==> src/rtl/digit_serial_mult.sv <==
// Digit-serial P x P multiplier with an internal column scheduler and valid/ready on both sides.
// Two's-complement support is compiled in only when SEQ_MULT_SIGNED_EN is defined.
module digit_serial_mult #(
  parameter int P = 2,
  parameter int MAX_WIDTH = 16,
  localparam int ND = MAX_WIDTH / P
) (
  input  logic                  clk,
  input  logic                  rst,
  input  logic                  in_valid,
  output logic                  in_ready,
  input  logic [MAX_WIDTH-1:0]  a,
  input  logic [MAX_WIDTH-1:0]  b,
  input  logic [$clog2(ND):0]   num_digits,
  input  logic                  signed_mode,
  output logic                  out_valid,
  input  logic                  out_ready,
  output logic [P-1:0]          out_digit,
  output logic                  out_last,
  output logic                  busy
);
  localparam int CW = $clog2(ND) + 1;
  localparam int AW = 2 * P + $clog2(ND) + 1;

  typedef enum logic [1:0] {IDLE, COMPUTE, FLUSH} state_t;
  state_t state, state_nxt;

  logic [MAX_WIDTH-1:0] a_q, b_q, mask, a_m, b_m, a_mag, b_mag;
  logic [CW-1:0]        n_q, i_q, n_eff, lo_next;
  logic [CW:0]          k_q, k_inc, two_n, hi, j;
  logic [AW-1:0]        acc_q, sum;
  logic [P-1:0]         da, db, raw, dig;
  logic [2*P-1:0]       term;
  logic                 last_col, col_end, emit, stall;
`ifdef SEQ_MULT_SIGNED_EN
  logic                 neg_q, carry_q, neg_in, sign_a, sign_b, neg_co;
  logic [P-1:0]         neg_d;
`else
  logic                 unused_signed_mode;
  assign unused_signed_mode = signed_mode;
`endif

  // operand conditioning at accept: clamp N, mask unused bits, take magnitudes
  always_comb begin
    n_eff = num_digits;
    if (num_digits == '0 || num_digits > CW'(ND)) n_eff = CW'(ND);
    mask  = {MAX_WIDTH{1'b1}} >> (MAX_WIDTH - int'(n_eff) * P);
    a_m   = a & mask;
    b_m   = b & mask;
    a_mag = a_m;
    b_mag = b_m;
`ifdef SEQ_MULT_SIGNED_EN
    sign_a = signed_mode && (|(a_m & ~(mask >> 1)));
    sign_b = signed_mode && (|(b_m & ~(mask >> 1)));
    if (sign_a) a_mag = (~a_m + MAX_WIDTH'(1)) & mask;
    if (sign_b) b_mag = (~b_m + MAX_WIDTH'(1)) & mask;
    neg_in = sign_a ^ sign_b;
`endif
  end

  always_comb begin
    two_n    = {n_q, 1'b0};
    last_col = (k_q == two_n - (CW+1)'(1));
    hi       = (k_q < {1'b0, n_q}) ? k_q : {1'b0, n_q} - (CW+1)'(1);
    col_end  = ({1'b0, i_q} == hi);
    k_inc    = k_q + (CW+1)'(1);
    lo_next  = (k_inc >= {1'b0, n_q}) ? CW'(k_inc - {1'b0, n_q} + (CW+1)'(1)) : '0;
    j        = k_q - {1'b0, i_q};
    da       = P'(a_q >> (int'(i_q) * P));
    db       = P'(b_q >> (int'(j) * P));
    term     = {{P{1'b0}}, da} * {{P{1'b0}}, db};
    sum      = acc_q + AW'(term);
    raw      = last_col ? acc_q[P-1:0] : sum[P-1:0];
    emit     = (state == COMPUTE) && (last_col || col_end);
    stall    = emit && out_valid && !out_ready;
`ifdef SEQ_MULT_SIGNED_EN
    {neg_co, neg_d} = {1'b0, ~raw} + {{P{1'b0}}, carry_q};
    dig = neg_q ? neg_d : raw;
`else
    dig = raw;
`endif
  end

  always_comb begin
    state_nxt = state;
    case (state)
      IDLE:    if (in_valid) state_nxt = COMPUTE;
      COMPUTE: if (last_col && !stall) state_nxt = FLUSH;
      FLUSH:   if (out_valid && out_ready) state_nxt = IDLE;
      default: state_nxt = IDLE;
    endcase
  end

  always_ff @(posedge clk or posedge rst) begin
    if (rst) state <= IDLE;
    else     state <= state_nxt;
  end

  always_ff @(posedge clk or posedge rst) begin
    if (rst) begin
      a_q <= '0; b_q <= '0; n_q <= '0; i_q <= '0; k_q <= '0; acc_q <= '0;
      out_valid <= 1'b0; out_digit <= '0; out_last <= 1'b0;
`ifdef SEQ_MULT_SIGNED_EN
      neg_q <= 1'b0; carry_q <= 1'b0;
`endif
    end else begin
      if (state == IDLE && in_valid) begin
        a_q <= a_mag; b_q <= b_mag; n_q <= n_eff;
        i_q <= '0; k_q <= '0; acc_q <= '0;
`ifdef SEQ_MULT_SIGNED_EN
        neg_q <= neg_in; carry_q <= 1'b1;
`endif
      end
      if (state == COMPUTE && !stall && !last_col) begin
        if (col_end) begin
          acc_q <= sum >> P;
          k_q   <= k_inc;
          i_q   <= lo_next;
        end else begin
          acc_q <= sum;
          i_q   <= i_q + CW'(1);
        end
      end
      // single-entry output register; emit may coincide with drain
      if (emit && !stall) begin
        out_valid <= 1'b1;
        out_digit <= dig;
        out_last  <= last_col;
`ifdef SEQ_MULT_SIGNED_EN
        carry_q   <= neg_co;
`endif
      end else if (out_ready) begin
        out_valid <= 1'b0;
        out_last  <= 1'b0;
      end
    end
  end

  assign in_ready = (state == IDLE);
  assign busy     = (state != IDLE);
endmodule

==> config.mk <==
export PLATFORM = ihp-sg13g2
export DESIGN_NAME = digit_serial_mult
export DESIGN_NICKNAME = d
export VERILOG_FILES = /design/src/rtl/digit_serial_mult.sv
export SDC_FILE = /design/constraint.sdc
export NUM_CORES = 1
export LEC_CHECK = 0
export ABC_AREA = 1
export BUFFER_PORTS_ARGS = -buffer_cell sg13g2_buf_2
export CAP_MARGIN = 15
export CORE_MARGIN = 25
export CORE_UTILIZATION = 40
export DETAILED_ROUTE_END_ITERATION = 8
export PLACE_DENSITY_LB_ADDON = 0.1
export SLEW_MARGIN = 20
export SYNTH_ARGS = -nofsm -noshare
export SYNTH_HDL_FRONTEND = slang
export SYNTH_SLANG_ARGS = --single-unit
==> constraint.sdc <==
create_clock -name clk -period 2 [get_ports clk]
set_input_delay 0.2 -clock clk [delete_from_list [all_inputs] [get_ports clk]]
set_output_delay 0.2 -clock clk [all_outputs]
set_load 0.01 [all_outputs]
==> results of run 1 <==
==> stage by stage <==
step	util, %	TNS (ns)
2_1_floorplan	-	0
3_3_place_gp	45.8	-0.0686
3_5_place_dp	45.8	-0.422
4_1_cts	49.1	0
5_1_grt	51.5	-3.16
6_report	51.5	-0.156
==> registers in the layout, indices dropped and copies added (netlist names) <==
register,cells
a_q,16
b_q,16
acc_q,8
k_q,5
i_q,4
n_q,4
out_digit,2
state,2
out_last,1
out_valid,1
==> cell type report <==
| type | instances | area share (%) |
|---|---|---|
| inverter | 88 | 5.69 |
| clock inverter | 5 | 0.314 |
| timing repair buffer | 149 | 16.0 |
| clock buffer | 17 | 4.52 |
| multi-input combinational | 366 | 40.1 |
| sequential | 59 | 33.4 |
==> synthesized netlist by cell type (2+ instances only) <==
| cell type | count |
|---|---|
| sg13g2_nand3_1 | 52 |
| sg13g2_a21o_1 | 3 |
| sg13g2_nand2b_1 | 5 |
| sg13g2_xor2_1 | 6 |
| sg13g2_a21oi_1 | 24 |
| sg13g2_nor2_1 | 32 |
| sg13g2_nand3b_1 | 2 |
| sg13g2_o21ai_1 | 68 |
| sg13g2_xnor2_1 | 25 |
| sg13g2_nand2_2 | 11 |
| sg13g2_and2_1 | 3 |
| sg13g2_dfrbpq_1 | 59 |
| sg13g2_inv_1 | 86 |
| sg13g2_a22oi_1 | 4 |
| sg13g2_a221oi_1 | 2 |
| sg13g2_nor4_1 | 2 |
| sg13g2_buf_2 | 6 |
| sg13g2_buf_1 | 10 |
| sg13g2_nor2_2 | 2 |
| sg13g2_nor3_1 | 4 |
| sg13g2_nand2_1 | 107 |
| sg13g2_buf_4 | 2 |
| sg13g2_inv_2 | 2 |
| sg13g2_nor2b_1 | 6 |
| sg13g2_mux2_1 | 4 |
==> cell families (layout without fill, tap and decap cells) <==
logic type,after synthesis,in the layout,synth area share (%)
xor gates and xnor gates,31,31,6.47
and+or+nand+nor,229,229,26.9
DFF,59,59,41.6
muxes,4,4,1.04
AOI/OAI and AO/OA,102,102,13.8
buffers and inverters,108,259,10.2
==> timing repair <==
action / in CTS / in global routing
endpoints found under the hold margin: 0 / 11
setup endpoints to repair: 7 / 21
resized for setup: 11 / 40
pin swaps: 9 / 21
hold buffers: 0 / 11
setup buffers: 11 / 12
cloned: 0 / 0
==> layer usage <==
metal,up-vias,share of wire [%],GRT usage [%]
Metal1,2045,-,-
Metal4,0,2.7,0
Metal5,-,0,0
Metal3,85,47,10.8
Metal2,1650,50,14.5
==> worst max-delay path, delay by kind of cell, from the launching register on <==
| kind | cells | cell delay (ns) |
|---|---|---|
| compound gates | 2 | 0.11 |
| flops | 1 | 0.23 |
| xor+xnor | 2 | 0.35 |
| simple gates | 17 | 1.14 |
| buf+inv | 1 | 0.08 |
==> where the power goes <==
| group | internal, uW | switching (uW) | total (uW) |
|---|---|---|---|
| Combinational | 1170 | 1600 | 2770 |
| Clock | 610 | 369 | 979 |
| Sequential | 2270 | 200 | 2470 |
==> final timing paths <==
check	start	endpoint	slack (ns)	cells after the start
setup / recovery	i_q[1]$_DFFE_PP0P_	acc_q[7]$_DFFE_PP0P_	-0.03	22
max in group asynchronous	rst	acc_q[0]$_DFFE_PP0P_	1.26	4
hold reg to reg	a_q[14]$_DFFE_PP0P_	a_q[14]$_DFFE_PP0P_	0.29	2
hold / removal	a[8]	a_q[8]$_DFFE_PP0P_	0.03	3
setup reg to reg	i_q[1]$_DFFE_PP0P_	acc_q[7]$_DFFE_PP0P_	-0.03	22
min in group asynchronous	rst	a_q[0]$_DFFE_PP0P_	0.12	2
==> flow_results.xml, run 1 <==
<?xml version="1.0" encoding="UTF-8"?>
<metrics>
  <group name="cts">
    <metric name="clk_path_buf_depth" unit="">2</metric>
    <metric name="clk_transition_reported_paths" unit="ns">0.03</metric>
    <metric name="ctsRootBufferMaster" unit="">sg13g2_buf_4</metric>
    <metric name="cts_buffers" unit="">17</metric>
    <metric name="cts.sinks" unit="">59</metric>
    <metric name="clk_latency" unit="ns">0.34</metric>
    <metric name="cts_tree" unit="">done</metric>
    <metric name="ctsHtreeMaxLevel" unit="">4</metric>
  </group>
  <group name="timing">
    <metric name="holdWs" unit="ns">0.0317</metric>
    <metric name="final_hold_violation_count" unit="">0</metric>
    <metric name="report.final.slew_viol_count" unit="">0</metric>
    <metric name="period_share" unit="%">101</metric>
    <metric name="max_freq" unit="MHz">493</metric>
    <metric name="worst_slew_pin_slew" unit="ns">0.278</metric>
    <metric name="final.setup_skew" unit="ns">0.0114</metric>
    <metric name="setup_violations" unit="">9</metric>
    <metric name="maxSlewHeadroom" unit="%">88.9</metric>
    <metric name="fanout_violations" unit="">1</metric>
    <metric name="grt_setup_unrepaired" unit="">yes</metric>
    <metric name="post-route-min-period" unit="ns">2.03</metric>
    <metric name="post-route-worst-setup-slack" unit="ns">-0.0290</metric>
  </group>
  <group name="placed_design">
    <metric name="placed_cells_incl_taps" unit="">630</metric>
    <metric name="gp_routability_congestion" unit="">0.497</metric>
    <metric name="minimum_setup_slack_after_placement" unit="ns">-0.0988</metric>
    <metric name="placed_instance_area" unit="um2">7720</metric>
    <metric name="place.port_buffers" unit="">45</metric>
    <metric name="dp_hpwl" unit="mm">11.8</metric>
  </group>
  <group name="route">
    <metric name="drt_iter0_drc" unit="">225</metric>
    <metric name="route.detailed.wl_per_inst" unit="um">22.4</metric>
    <metric name="number_of_vias_per_cell_after_detailed_routing" unit="">5.53</metric>
    <metric name="antenna_violating_nets_post_route" unit="">0</metric>
    <metric name="detail_route.first_pass.iterations" unit="">4</metric>
    <metric name="wirelength_metal2" unit="mm">7.73</metric>
    <metric name="drc" unit="">0</metric>
    <metric name="via_count" unit="">3780</metric>
    <metric name="dr_wl_metal4" unit="um">409</metric>
    <metric name="routed-wl-metal3" unit="mm">7.17</metric>
    <metric name="drt-total-wl" unit="mm">15.3</metric>
  </group>
  <group name="setup_path">
    <metric name="timing.critical_path.from_type" unit="">flip-flop</metric>
    <metric name="critPathArrivalTime" unit="ns">2.24</metric>
    <metric name="crit_required" unit="ns">2.21</metric>
    <metric name="cp_max_fo" unit="">7</metric>
    <metric name="crit_path_frequent_cell" unit="">sg13g2_nand2_2</metric>
    <metric name="crit_chain" unit="">xnor2_1 &gt; xnor2_1 &gt; nand2_1 &gt; nand2_1 &gt; nand2_2 &gt; nand2_2 &gt; nand2_2 &gt; nor2_1 &gt; nand2_2 &gt; nand2_2 &gt; a21oi_2 &gt; buf_1 &gt; nand2b_1 &gt; nand2_2 &gt; nand2_2 &gt; nand2_2 &gt; nand2_2 &gt; nor2_2 &gt; nand3_1 &gt; nand2_1 &gt; nand2_1 &gt; o21ai_1</metric>
    <metric name="crit_path_max_incr_delay" unit="ns">0.23</metric>
    <metric name="critical_path_class" unit="">reg2reg</metric>
    <metric name="critical-path-slowest-cell" unit="">sg13g2_dfrbpq_2</metric>
    <metric name="worst_setup_path_end_kind" unit="">flip-flop</metric>
  </group>
  <group name="finish">
    <metric name="layout.cells.most_common_list" unit="">89 x sg13g2_nand2_1, 87 x sg13g2_inv_1, 74 x sg13g2_buf_1</metric>
    <metric name="antenna_cells" unit="">0</metric>
    <metric name="final_layout_size_suffix_gt1_share" unit="%">19.9</metric>
    <metric name="multi_input_comb_area" unit="um2">3480</metric>
    <metric name="final_cells" unit="">684</metric>
    <metric name="most_common_cell_after_layout_fill_and_taps_aside" unit="">sg13g2_nand2_1</metric>
    <metric name="nFillCells" unit="">1026</metric>
    <metric name="finish.net_count" unit="">722</metric>
    <metric name="area_growth" unit="%">24.8</metric>
    <metric name="post_route_cell_area" unit="um2">8680</metric>
    <metric name="ff_latch_area" unit="um2">2900</metric>
  </group>
  <group name="floorplanning">
    <metric name="die_outline_area" unit="um2">33100</metric>
    <metric name="fp.coreArea" unit="um2">16800</metric>
    <metric name="dieHeight" unit="um">182</metric>
    <metric name="num_tap_cells" unit="">0</metric>
    <metric name="initial_utilization" unit="%">41.3</metric>
    <metric name="std_cell_rows" unit="">34</metric>
    <metric name="design.portCount" unit="">47</metric>
    <metric name="die_outline_width" unit="um">182</metric>
  </group>
  <group name="status">
    <metric name="result_of_the_run" unit="">complete, but fails checks</metric>
    <metric name="failing_checks" unit="">max-fanout violations, negative setup slack</metric>
  </group>
  <group name="run">
    <metric name="drv_cap" unit="">0</metric>
  </group>
  <group name="global_routing">
    <metric name="grt_start_max_net_pins" unit="">17</metric>
    <metric name="first_global_vias" unit="">3786</metric>
    <metric name="grt_pass1_wl" unit="mm">23.3</metric>
    <metric name="grt_antenna_before_repair" unit="">0</metric>
    <metric name="grt.total_usage" unit="%">6.22</metric>
    <metric name="grt_overflow" unit="">0</metric>
  </group>
  <group name="synth">
    <metric name="syn-instance-count" unit="">533</metric>
    <metric name="netlist_area" unit="um2">6950</metric>
    <metric name="synth_seq_area_share" unit="%">41.6</metric>
    <metric name="synth_largest_type_area_fraction" unit="%">41.6</metric>
    <metric name="post_synth_top_flop" unit="">sg13g2_dfrbpq_1</metric>
    <metric name="synth_top_area_cell" unit="">sg13g2_dfrbpq_1</metric>
    <metric name="ys_seq_elements" unit="">59</metric>
    <metric name="synth.distinct_cells" unit="">31</metric>
    <metric name="syn_avg_cell_area" unit="um2">13.0</metric>
    <metric name="number_of_warnings_issued_by_yosys" unit="">1</metric>
    <metric name="postSynthNetCount" unit="">574</metric>
    <metric name="ys_top_cells_by_area" unit="">sg13g2_dfrbpq_1 42%, sg13g2_nand2_1 11%, sg13g2_o21ai_1 8.9%, sg13g2_nand3_1 6.8%, sg13g2_inv_1 6.7%</metric>
  </group>
  <group name="hold_path">
    <metric name="worst_hold_path_type" unit="">in2reg</metric>
  </group>
  <group name="power">
    <metric name="worst_ir_drop_vdd" unit="mV">17.4</metric>
    <metric name="leak" unit="uW">0.554</metric>
    <metric name="total_design_power" unit="uW">6210</metric>
    <metric name="cellPowerDensity" unit="nW/um2">716</metric>
  </group>
</metrics>
Note: power is estimated with default switching activity, not from simulation.
==> run 2: changes to the inputs <==
--- a/config.mk
+++ b/config.mk
@@ -11,7 +11,7 @@
 export CORE_MARGIN = 25
 export CORE_UTILIZATION = 40
 export DETAILED_ROUTE_END_ITERATION = 8
-export PLACE_DENSITY_LB_ADDON = 0.1
+export PLACE_DENSITY_LB_ADDON = 0.25
 export SLEW_MARGIN = 20
 export SYNTH_ARGS = -nofsm -noshare
 export SYNTH_HDL_FRONTEND = slang
==> flow_results.xml, run 2 (synthesis results as in run 1) <==
<?xml version="1.0" encoding="UTF-8"?>
<metrics>
  <group name="setup_path">
    <metric name="crit_required" unit="ns">2.22</metric>
    <metric name="cp_max_fo" unit="">4</metric>
    <metric name="timing.critical_path.from_type" unit="">flip-flop</metric>
    <metric name="critical_path_class" unit="">reg2reg</metric>
    <metric name="worst_setup_path_end_kind" unit="">flip-flop</metric>
    <metric name="critPathArrivalTime" unit="ns">2.23</metric>
  </group>
  <group name="cts">
    <metric name="clk_path_buf_depth" unit="">2</metric>
    <metric name="clk_transition_reported_paths" unit="ns">0.03</metric>
    <metric name="cts.sinks" unit="">59</metric>
    <metric name="cts_tree" unit="">done</metric>
    <metric name="clk_latency" unit="ns">0.33</metric>
    <metric name="ctsRootBufferMaster" unit="">sg13g2_buf_4</metric>
    <metric name="cts-hold-fix-buffers" unit="">0</metric>
    <metric name="cts_buffers" unit="">17</metric>
    <metric name="ctsHtreeMaxLevel" unit="">4</metric>
  </group>
  <group name="route">
    <metric name="antenna_violating_nets_post_route" unit="">0</metric>
    <metric name="wirelength_metal2" unit="mm">6.91</metric>
    <metric name="dr_wl_metal4" unit="um">396</metric>
    <metric name="drc" unit="">0</metric>
    <metric name="via_count" unit="">3689</metric>
    <metric name="routed-wl-metal3" unit="mm">6.91</metric>
    <metric name="drt_iter0_drc" unit="">142</metric>
    <metric name="route.detailed.wl_per_inst" unit="um">21.6</metric>
    <metric name="detail_route.first_pass.iterations" unit="">4</metric>
    <metric name="number_of_vias_per_cell_after_detailed_routing" unit="">5.61</metric>
    <metric name="drt-total-wl" unit="mm">14.2</metric>
  </group>
  <group name="timing">
    <metric name="tns" unit="ns">-0.0252</metric>
    <metric name="max_freq" unit="MHz">496</metric>
    <metric name="final_hold_violation_count" unit="">0</metric>
    <metric name="post-route-min-period" unit="ns">2.02</metric>
    <metric name="setup_violations" unit="">3</metric>
    <metric name="final.setup_skew" unit="ns">0.00333</metric>
    <metric name="report.final.slew_viol_count" unit="">0</metric>
    <metric name="period_share" unit="%">101</metric>
    <metric name="post-route-worst-setup-slack" unit="ns">-0.0167</metric>
    <metric name="worst_slew_pin_slew" unit="ns">0.435</metric>
    <metric name="maxSlewHeadroom" unit="%">82.6</metric>
    <metric name="grt_setup_unrepaired" unit="">yes</metric>
    <metric name="fanout_violations" unit="">1</metric>
  </group>
  <group name="floorplanning">
    <metric name="fp.coreArea" unit="um2">16800</metric>
    <metric name="std_cell_rows" unit="">34</metric>
    <metric name="die_outline_area" unit="um2">33100</metric>
    <metric name="num_tap_cells" unit="">0</metric>
    <metric name="die_outline_width" unit="um">182</metric>
    <metric name="initial_utilization" unit="%">41.3</metric>
    <metric name="design.portCount" unit="">47</metric>
    <metric name="dieHeight" unit="um">182</metric>
  </group>
  <group name="global_routing">
    <metric name="first_global_vias" unit="">3885</metric>
    <metric name="grt_pass1_wl" unit="mm">22.8</metric>
    <metric name="grt_antenna_before_repair" unit="">0</metric>
    <metric name="grt.total_usage" unit="%">5.95</metric>
    <metric name="grt_overflow" unit="">0</metric>
    <metric name="grt_start_max_net_pins" unit="">17</metric>
  </group>
  <group name="power">
    <metric name="power.net_switching" unit="uW">2070</metric>
    <metric name="cell_internal_pwr" unit="uW">3940</metric>
    <metric name="power.share.switching" unit="%">34.4</metric>
    <metric name="pwr-share-seq" unit="%">40.9</metric>
    <metric name="leak" unit="uW">0.572</metric>
    <metric name="clockPowerShare" unit="%">15.9</metric>
    <metric name="worst_ir_drop_vdd" unit="mV">21.7</metric>
    <metric name="cellPowerDensity" unit="nW/um2">722</metric>
    <metric name="power.combinational.fraction" unit="%">43.1</metric>
  </group>
  <group name="status">
    <metric name="failing_checks" unit="">max-fanout violations, negative setup slack</metric>
    <metric name="result_of_the_run" unit="">complete, but fails checks</metric>
  </group>
  <group name="finish">
    <metric name="ff_latch_area" unit="um2">2900</metric>
    <metric name="final_util" unit="%">49.4</metric>
    <metric name="finish.net_count" unit="">695</metric>
    <metric name="final_layout_size_suffix_gt1_share" unit="%">18.9</metric>
    <metric name="antenna_cells" unit="">0</metric>
    <metric name="final_cells" unit="">657</metric>
    <metric name="nFillCells" unit="">1041</metric>
    <metric name="area_growth" unit="%">19.6</metric>
    <metric name="multi_input_comb_area" unit="um2">3450</metric>
    <metric name="layout.cells.most_common_list" unit="">94 x sg13g2_nand2_1, 88 x sg13g2_inv_1, 68 x sg13g2_o21ai_1</metric>
    <metric name="top_regs" unit="">a_q x16, b_q x16, acc_q x8</metric>
    <metric name="most_common_cell_after_layout_fill_and_taps_aside" unit="">sg13g2_nand2_1</metric>
  </group>
  <group name="placed_design">
    <metric name="place.port_buffers" unit="">45</metric>
    <metric name="gp_routability_congestion" unit="">0.505</metric>
    <metric name="dp_hpwl" unit="mm">11.4</metric>
    <metric name="minimum_setup_slack_after_placement" unit="ns">-0.160</metric>
    <metric name="placed_cells_incl_taps" unit="">626</metric>
  </group>
  <group name="run">
    <metric name="drv_cap" unit="">0</metric>
  </group>
  <group name="hold_path">
    <metric name="worst_hold_path_type" unit="">in2reg</metric>
  </group>
</metrics>
-- run 2: layout make-up --
cell class                 count  area share, %
sequential                    59           34.8
inverter                      88           5.87
timing repair buffer         122           12.8
multi-input combinational    366           41.5
clock buffer                  17           4.71
clock inverter                 5          0.327
-- run 2: worst max-delay path, stage by stage, from the launching register on --
cell and delay [ns]:
sg13g2_dfrbpq_2 0.21, sg13g2_buf_2 0.09, sg13g2_nor2_1 0.08, sg13g2_a21oi_2 0.05
sg13g2_nand2_2 0.05, sg13g2_nand2_1 0.08, sg13g2_xnor2_1 0.14, sg13g2_inv_1 0.09
sg13g2_nand2_2 0.09, sg13g2_nor2_1 0.07, sg13g2_nand2_1 0.09, sg13g2_nand2_2 0.05
sg13g2_a21oi_2 0.07, sg13g2_xnor2_1 0.11, sg13g2_nand2_2 0.08, sg13g2_nand2_2 0.04
sg13g2_nand2_2 0.05, sg13g2_nand2_2 0.05, sg13g2_nand2_2 0.06, sg13g2_nor2_2 0.08
sg13g2_xnor2_1 0.09, sg13g2_o21ai_1 0.12, sg13g2_nand2_1 0.06
-- run 2: power groups by stage --
| stage | Combinational [uW] | Clock (uW) | Sequential [uW] |
|---|---|---|---|
| 3_3_place_gp | 2300 | 0 | 2460 |
| 6_report | 2590 | 957 | 2460 |
| 5_1_grt | 2940 | 1030 | 2490 |
| 2_1_floorplan | 1740 | 0 | 2400 |
| 4_1_cts | 2480 | 980 | 2460 |
| 3_5_place_dp | 2340 | 0 | 2470 |
-- run 2: worst paths after layout --
check	endpoint	slack, ns	from	depth (start not counted)
setup reg to reg	acc_q[4]$_DFFE_PP0P_	-0.02	i_q[1]$_DFFE_PP0P_	22
hold / removal	a_q[6]$_DFFE_PP0P_	0.04	a[6]	3
hold reg to reg	b_q[15]$_DFFE_PP0P_	0.30	b_q[15]$_DFFE_PP0P_	2
max in group asynchronous	k_q[1]$_DFF_PP0_	1.27	rst	4
setup / recovery	acc_q[4]$_DFFE_PP0P_	-0.02	i_q[1]$_DFFE_PP0P_	22
min in group asynchronous	a_q[0]$_DFFE_PP0P_	0.25	rst	2
-- run 2: metal layers --
| metal | GRT usage, % | part of all wire [%] |
|---|---|---|
| Metal5 | 0 | 0 |
| Metal3 | 10.4 | 49 |
| Metal2 | 13.7 | 49 |
| Metal4 | 0 | 2.8 |
-- run 2: through the flow --
stage / power [uW] / area [um2] / hold slack, ns
after floorplan: 4140 / 6950 / 0.268
after global placement: 4760 / 7660 / 0.282
after detailed placement: 4810 / 7660 / 0.290
after CTS: 5920 / 8220 / 0.0245
after global routing: 6460 / 8320 / 0.00963
final: 6010 / 8320 / 0.0375
-- run 2: repair_timing --
item / in CTS / in global routing
setup endpoints to repair: 7 / 18
setup buffers: 7 / 6
gates resized for setup: 16 / 21
pin swaps: 9 / 9
==> run 3: changes to the inputs <==
--- a/config.mk
+++ b/config.mk
@@ -12,6 +12,8 @@
 export CORE_UTILIZATION = 40
 export DETAILED_ROUTE_END_ITERATION = 8
 export PLACE_DENSITY_LB_ADDON = 0.25
+export REMOVE_ABC_BUFFERS = 1
+export SETUP_SLACK_MARGIN = 0.15
 export SLEW_MARGIN = 20
 export SYNTH_ARGS = -nofsm -noshare
 export SYNTH_HDL_FRONTEND = slang
==> flow_results.xml, run 3 (synthesis results as in run 1) <==
<?xml version="1.0" encoding="UTF-8"?>
<metrics>
  <group name="placed_design">
    <metric name="placed_cells_incl_taps" unit="">619</metric>
    <metric name="place.port_buffers" unit="">45</metric>
    <metric name="dp_hpwl" unit="mm">11.2</metric>
    <metric name="minimum_setup_slack_after_placement" unit="ns">-0.178</metric>
    <metric name="gp_routability_congestion" unit="">0.513</metric>
  </group>
  <group name="timing">
    <metric name="final_hold_violation_count" unit="">0</metric>
    <metric name="fanout_violations" unit="">1</metric>
    <metric name="period_share" unit="%">100</metric>
    <metric name="report.final.slew_viol_count" unit="">0</metric>
    <metric name="worst_slew_pin_slew" unit="ns">0.260</metric>
    <metric name="post-route-worst-setup-slack" unit="ns">-0.000277</metric>
    <metric name="final.setup_skew" unit="ns">0.00789</metric>
    <metric name="max_freq" unit="MHz">500</metric>
    <metric name="tns" unit="ns">-0.000277</metric>
    <metric name="maxSlewHeadroom" unit="%">89.6</metric>
    <metric name="post-route-min-period" unit="ns">2.00</metric>
    <metric name="setup_violations" unit="">1</metric>
    <metric name="grt_setup_unrepaired" unit="">yes</metric>
  </group>
  <group name="route">
    <metric name="via_count" unit="">3702</metric>
    <metric name="dr_wl_metal4" unit="um">290</metric>
    <metric name="number_of_vias_per_cell_after_detailed_routing" unit="">5.55</metric>
    <metric name="drc" unit="">0</metric>
    <metric name="wirelength_metal2" unit="mm">7.31</metric>
    <metric name="detail_route.first_pass.iterations" unit="">4</metric>
    <metric name="route.detailed.wl_per_inst" unit="um">21.5</metric>
    <metric name="drt-total-wl" unit="mm">14.3</metric>
    <metric name="antenna_violating_nets_post_route" unit="">0</metric>
    <metric name="drt_iter0_drc" unit="">199</metric>
    <metric name="routed-wl-metal3" unit="mm">6.70</metric>
  </group>
  <group name="floorplanning">
    <metric name="die_outline_area" unit="um2">33100</metric>
    <metric name="dieHeight" unit="um">182</metric>
    <metric name="initial_utilization" unit="%">41.3</metric>
    <metric name="fp.coreArea" unit="um2">16800</metric>
    <metric name="design.portCount" unit="">47</metric>
    <metric name="num_tap_cells" unit="">0</metric>
    <metric name="die_outline_width" unit="um">182</metric>
    <metric name="std_cell_rows" unit="">34</metric>
  </group>
  <group name="finish">
    <metric name="top_regs" unit="">a_q x16, b_q x16, acc_q x8</metric>
    <metric name="final_layout_size_suffix_gt1_share" unit="%">20.1</metric>
    <metric name="antenna_cells" unit="">0</metric>
    <metric name="final_util" unit="%">50.0</metric>
    <metric name="final_cells" unit="">667</metric>
    <metric name="finish.net_count" unit="">705</metric>
    <metric name="area_growth" unit="%">21.1</metric>
    <metric name="nFillCells" unit="">1049</metric>
    <metric name="layout.cells.most_common_list" unit="">96 x sg13g2_nand2_1, 85 x sg13g2_inv_1, 68 x sg13g2_o21ai_1</metric>
    <metric name="most_common_cell_after_layout_fill_and_taps_aside" unit="">sg13g2_nand2_1</metric>
  </group>
  <group name="cts">
    <metric name="ctsRootBufferMaster" unit="">sg13g2_buf_4</metric>
    <metric name="cts-hold-fix-buffers" unit="">0</metric>
    <metric name="cts_tree" unit="">done</metric>
    <metric name="clk_path_buf_depth" unit="">2</metric>
    <metric name="clk_latency" unit="ns">0.33</metric>
    <metric name="clk_transition_reported_paths" unit="ns">0.04</metric>
    <metric name="cts.sinks" unit="">59</metric>
    <metric name="cts_buffers" unit="">17</metric>
    <metric name="ctsHtreeMaxLevel" unit="">4</metric>
  </group>
  <group name="setup_path">
    <metric name="critical_path_class" unit="">reg2reg</metric>
    <metric name="worst_setup_path_end_kind" unit="">flip-flop</metric>
    <metric name="reg2reg_setup_slack" unit="ns">-0.0003</metric>
    <metric name="timing.reg2reg.worst_path_depth" unit="">22</metric>
    <metric name="timing.rr.end" unit="">acc_q[0]$_DFFE_PP0P_</metric>
    <metric name="timing.critical_path.from_type" unit="">flip-flop</metric>
    <metric name="cp_max_fo" unit="">8</metric>
    <metric name="critPathArrivalTime" unit="ns">2.20</metric>
    <metric name="crit_required" unit="ns">2.20</metric>
    <metric name="timing.rr.start" unit="">i_q[0]$_DFFE_PP0P_</metric>
  </group>
  <group name="power">
    <metric name="cellPowerDensity" unit="nW/um2">720</metric>
    <metric name="leak" unit="uW">0.562</metric>
    <metric name="worst_ir_drop_vdd" unit="mV">14.4</metric>
    <metric name="total_design_power" unit="uW">6060</metric>
  </group>
  <group name="hold_path">
    <metric name="worst_hold_path_type" unit="">in2reg</metric>
    <metric name="min_path_cells" unit="">3</metric>
    <metric name="hold_end" unit="">b_q[13]$_DFFE_PP0P_</metric>
    <metric name="min-delay-start" unit="">b[13]</metric>
  </group>
  <group name="run">
    <metric name="drv_cap" unit="">0</metric>
  </group>
  <group name="global_routing">
    <metric name="grt.total_usage" unit="%">6.04</metric>
    <metric name="first_global_vias" unit="">3769</metric>
    <metric name="grt_overflow" unit="">0</metric>
    <metric name="grt_pass1_wl" unit="mm">22.9</metric>
    <metric name="grt_start_max_net_pins" unit="">17</metric>
    <metric name="grt_antenna_before_repair" unit="">0</metric>
  </group>
  <group name="status">
    <metric name="result_of_the_run" unit="">complete, but fails checks</metric>
    <metric name="failing_checks" unit="">max-fanout violations, negative setup slack</metric>
  </group>
</metrics>
## run 3: cell count changes in the layout (fill, tap and decap cells not counted), sizes merged
cell,change
buf,+10
## run 3: worst max-delay path by stage
stage                          from  cells past startpoint                   end  slack (ns)
4_1_cts            k_q[1]$_DFF_PP0_                     19  acc_q[6]$_DFFE_PP0P_       -0.02
6_report         i_q[0]$_DFFE_PP0P_                     22  acc_q[0]$_DFFE_PP0P_     -0.0003
3_5_place_dp       k_q[0]$_DFF_PP0_                     22  acc_q[6]$_DFFE_PP0P_       -0.18
3_3_place_gp       k_q[0]$_DFF_PP0_                     23  acc_q[7]$_DFFE_PP0P_       -0.07
2_1_floorplan  state[1]$_DFFE_PP0P_                      7   a_q[14]$_DFFE_PP0P_       -0.64
5_1_grt            k_q[0]$_DFF_PP0_                     21  acc_q[4]$_DFFE_PP0P_       -0.23
## run 3: final cells by class
| cell class | count | area, um2 | area share, % |
|---|---|---|---|
| multi-input cells | 366 | 3470 | 41.2 |
| flip-flops and latches | 59 | 2900 | 34.4 |
| repair buffers | 132 | 1140 | 13.5 |
| inverters | 88 | 497 | 5.91 |
| clock buffers | 17 | 392 | 4.66 |
| clock inverters | 5 | 27.2 | 0.323 |
## run 3: per-stage QoR
step                      hold slack [ns]  instance area (um2)
final                              0.0306                 8420
after floorplan                     0.268                 6730
after CTS                          0.0103                 8290
after global placement              0.284                 7640
after global routing             0.000665                 8420
after detailed placement            0.283                 7640
## run 3: repair_timing
item                                    in CTS  in global routing
gates resized for setup                     24                 21
hold endpoints to repair                     0                  0
endpoints found under the setup margin      20                 21
setup buffers                               18                  8
pin swaps                                   13                 18
cloned                                       0                  0
## run 3: per-layer routing
metal / share of wire [%] / up-vias / global-route usage [%]
Metal1: - / 2014 / -
Metal2: 51 / 1634 / 14.1
Metal3: 47 / 52 / 10.3
Metal4: 2.0 / 2 / 0.0941
Metal5: 0.17 / - / 0
## run 3: worst max-delay path, stage by stage, from the launching register on
cell and delay (ns):
sg13g2_dfrbpq_2 0.22, sg13g2_xor2_1 0.15, sg13g2_buf_8 0.11, sg13g2_nand2_1 0.05, sg13g2_nand2_1 0.05, sg13g2_nand2_2 0.06
sg13g2_nand2_2 0.05, sg13g2_nand2_2 0.06, sg13g2_a21oi_2 0.09, sg13g2_nand3_1 0.13, sg13g2_buf_1 0.10, sg13g2_buf_1 0.07
sg13g2_buf_1 0.06, sg13g2_buf_1 0.06, sg13g2_buf_2 0.07, sg13g2_buf_2 0.07, sg13g2_buf_1 0.06, sg13g2_buf_1 0.07
sg13g2_xnor2_1 0.09, sg13g2_inv_1 0.08, sg13g2_a21oi_2 0.07, sg13g2_o21ai_1 0.06, sg13g2_o21ai_1 0.05
## run 3: report_power, final
group	internal (uW)	total [uW]	switching, uW
Combinational	1080	2630	1550
Clock	609	975	366
Sequential	2270	2450	187
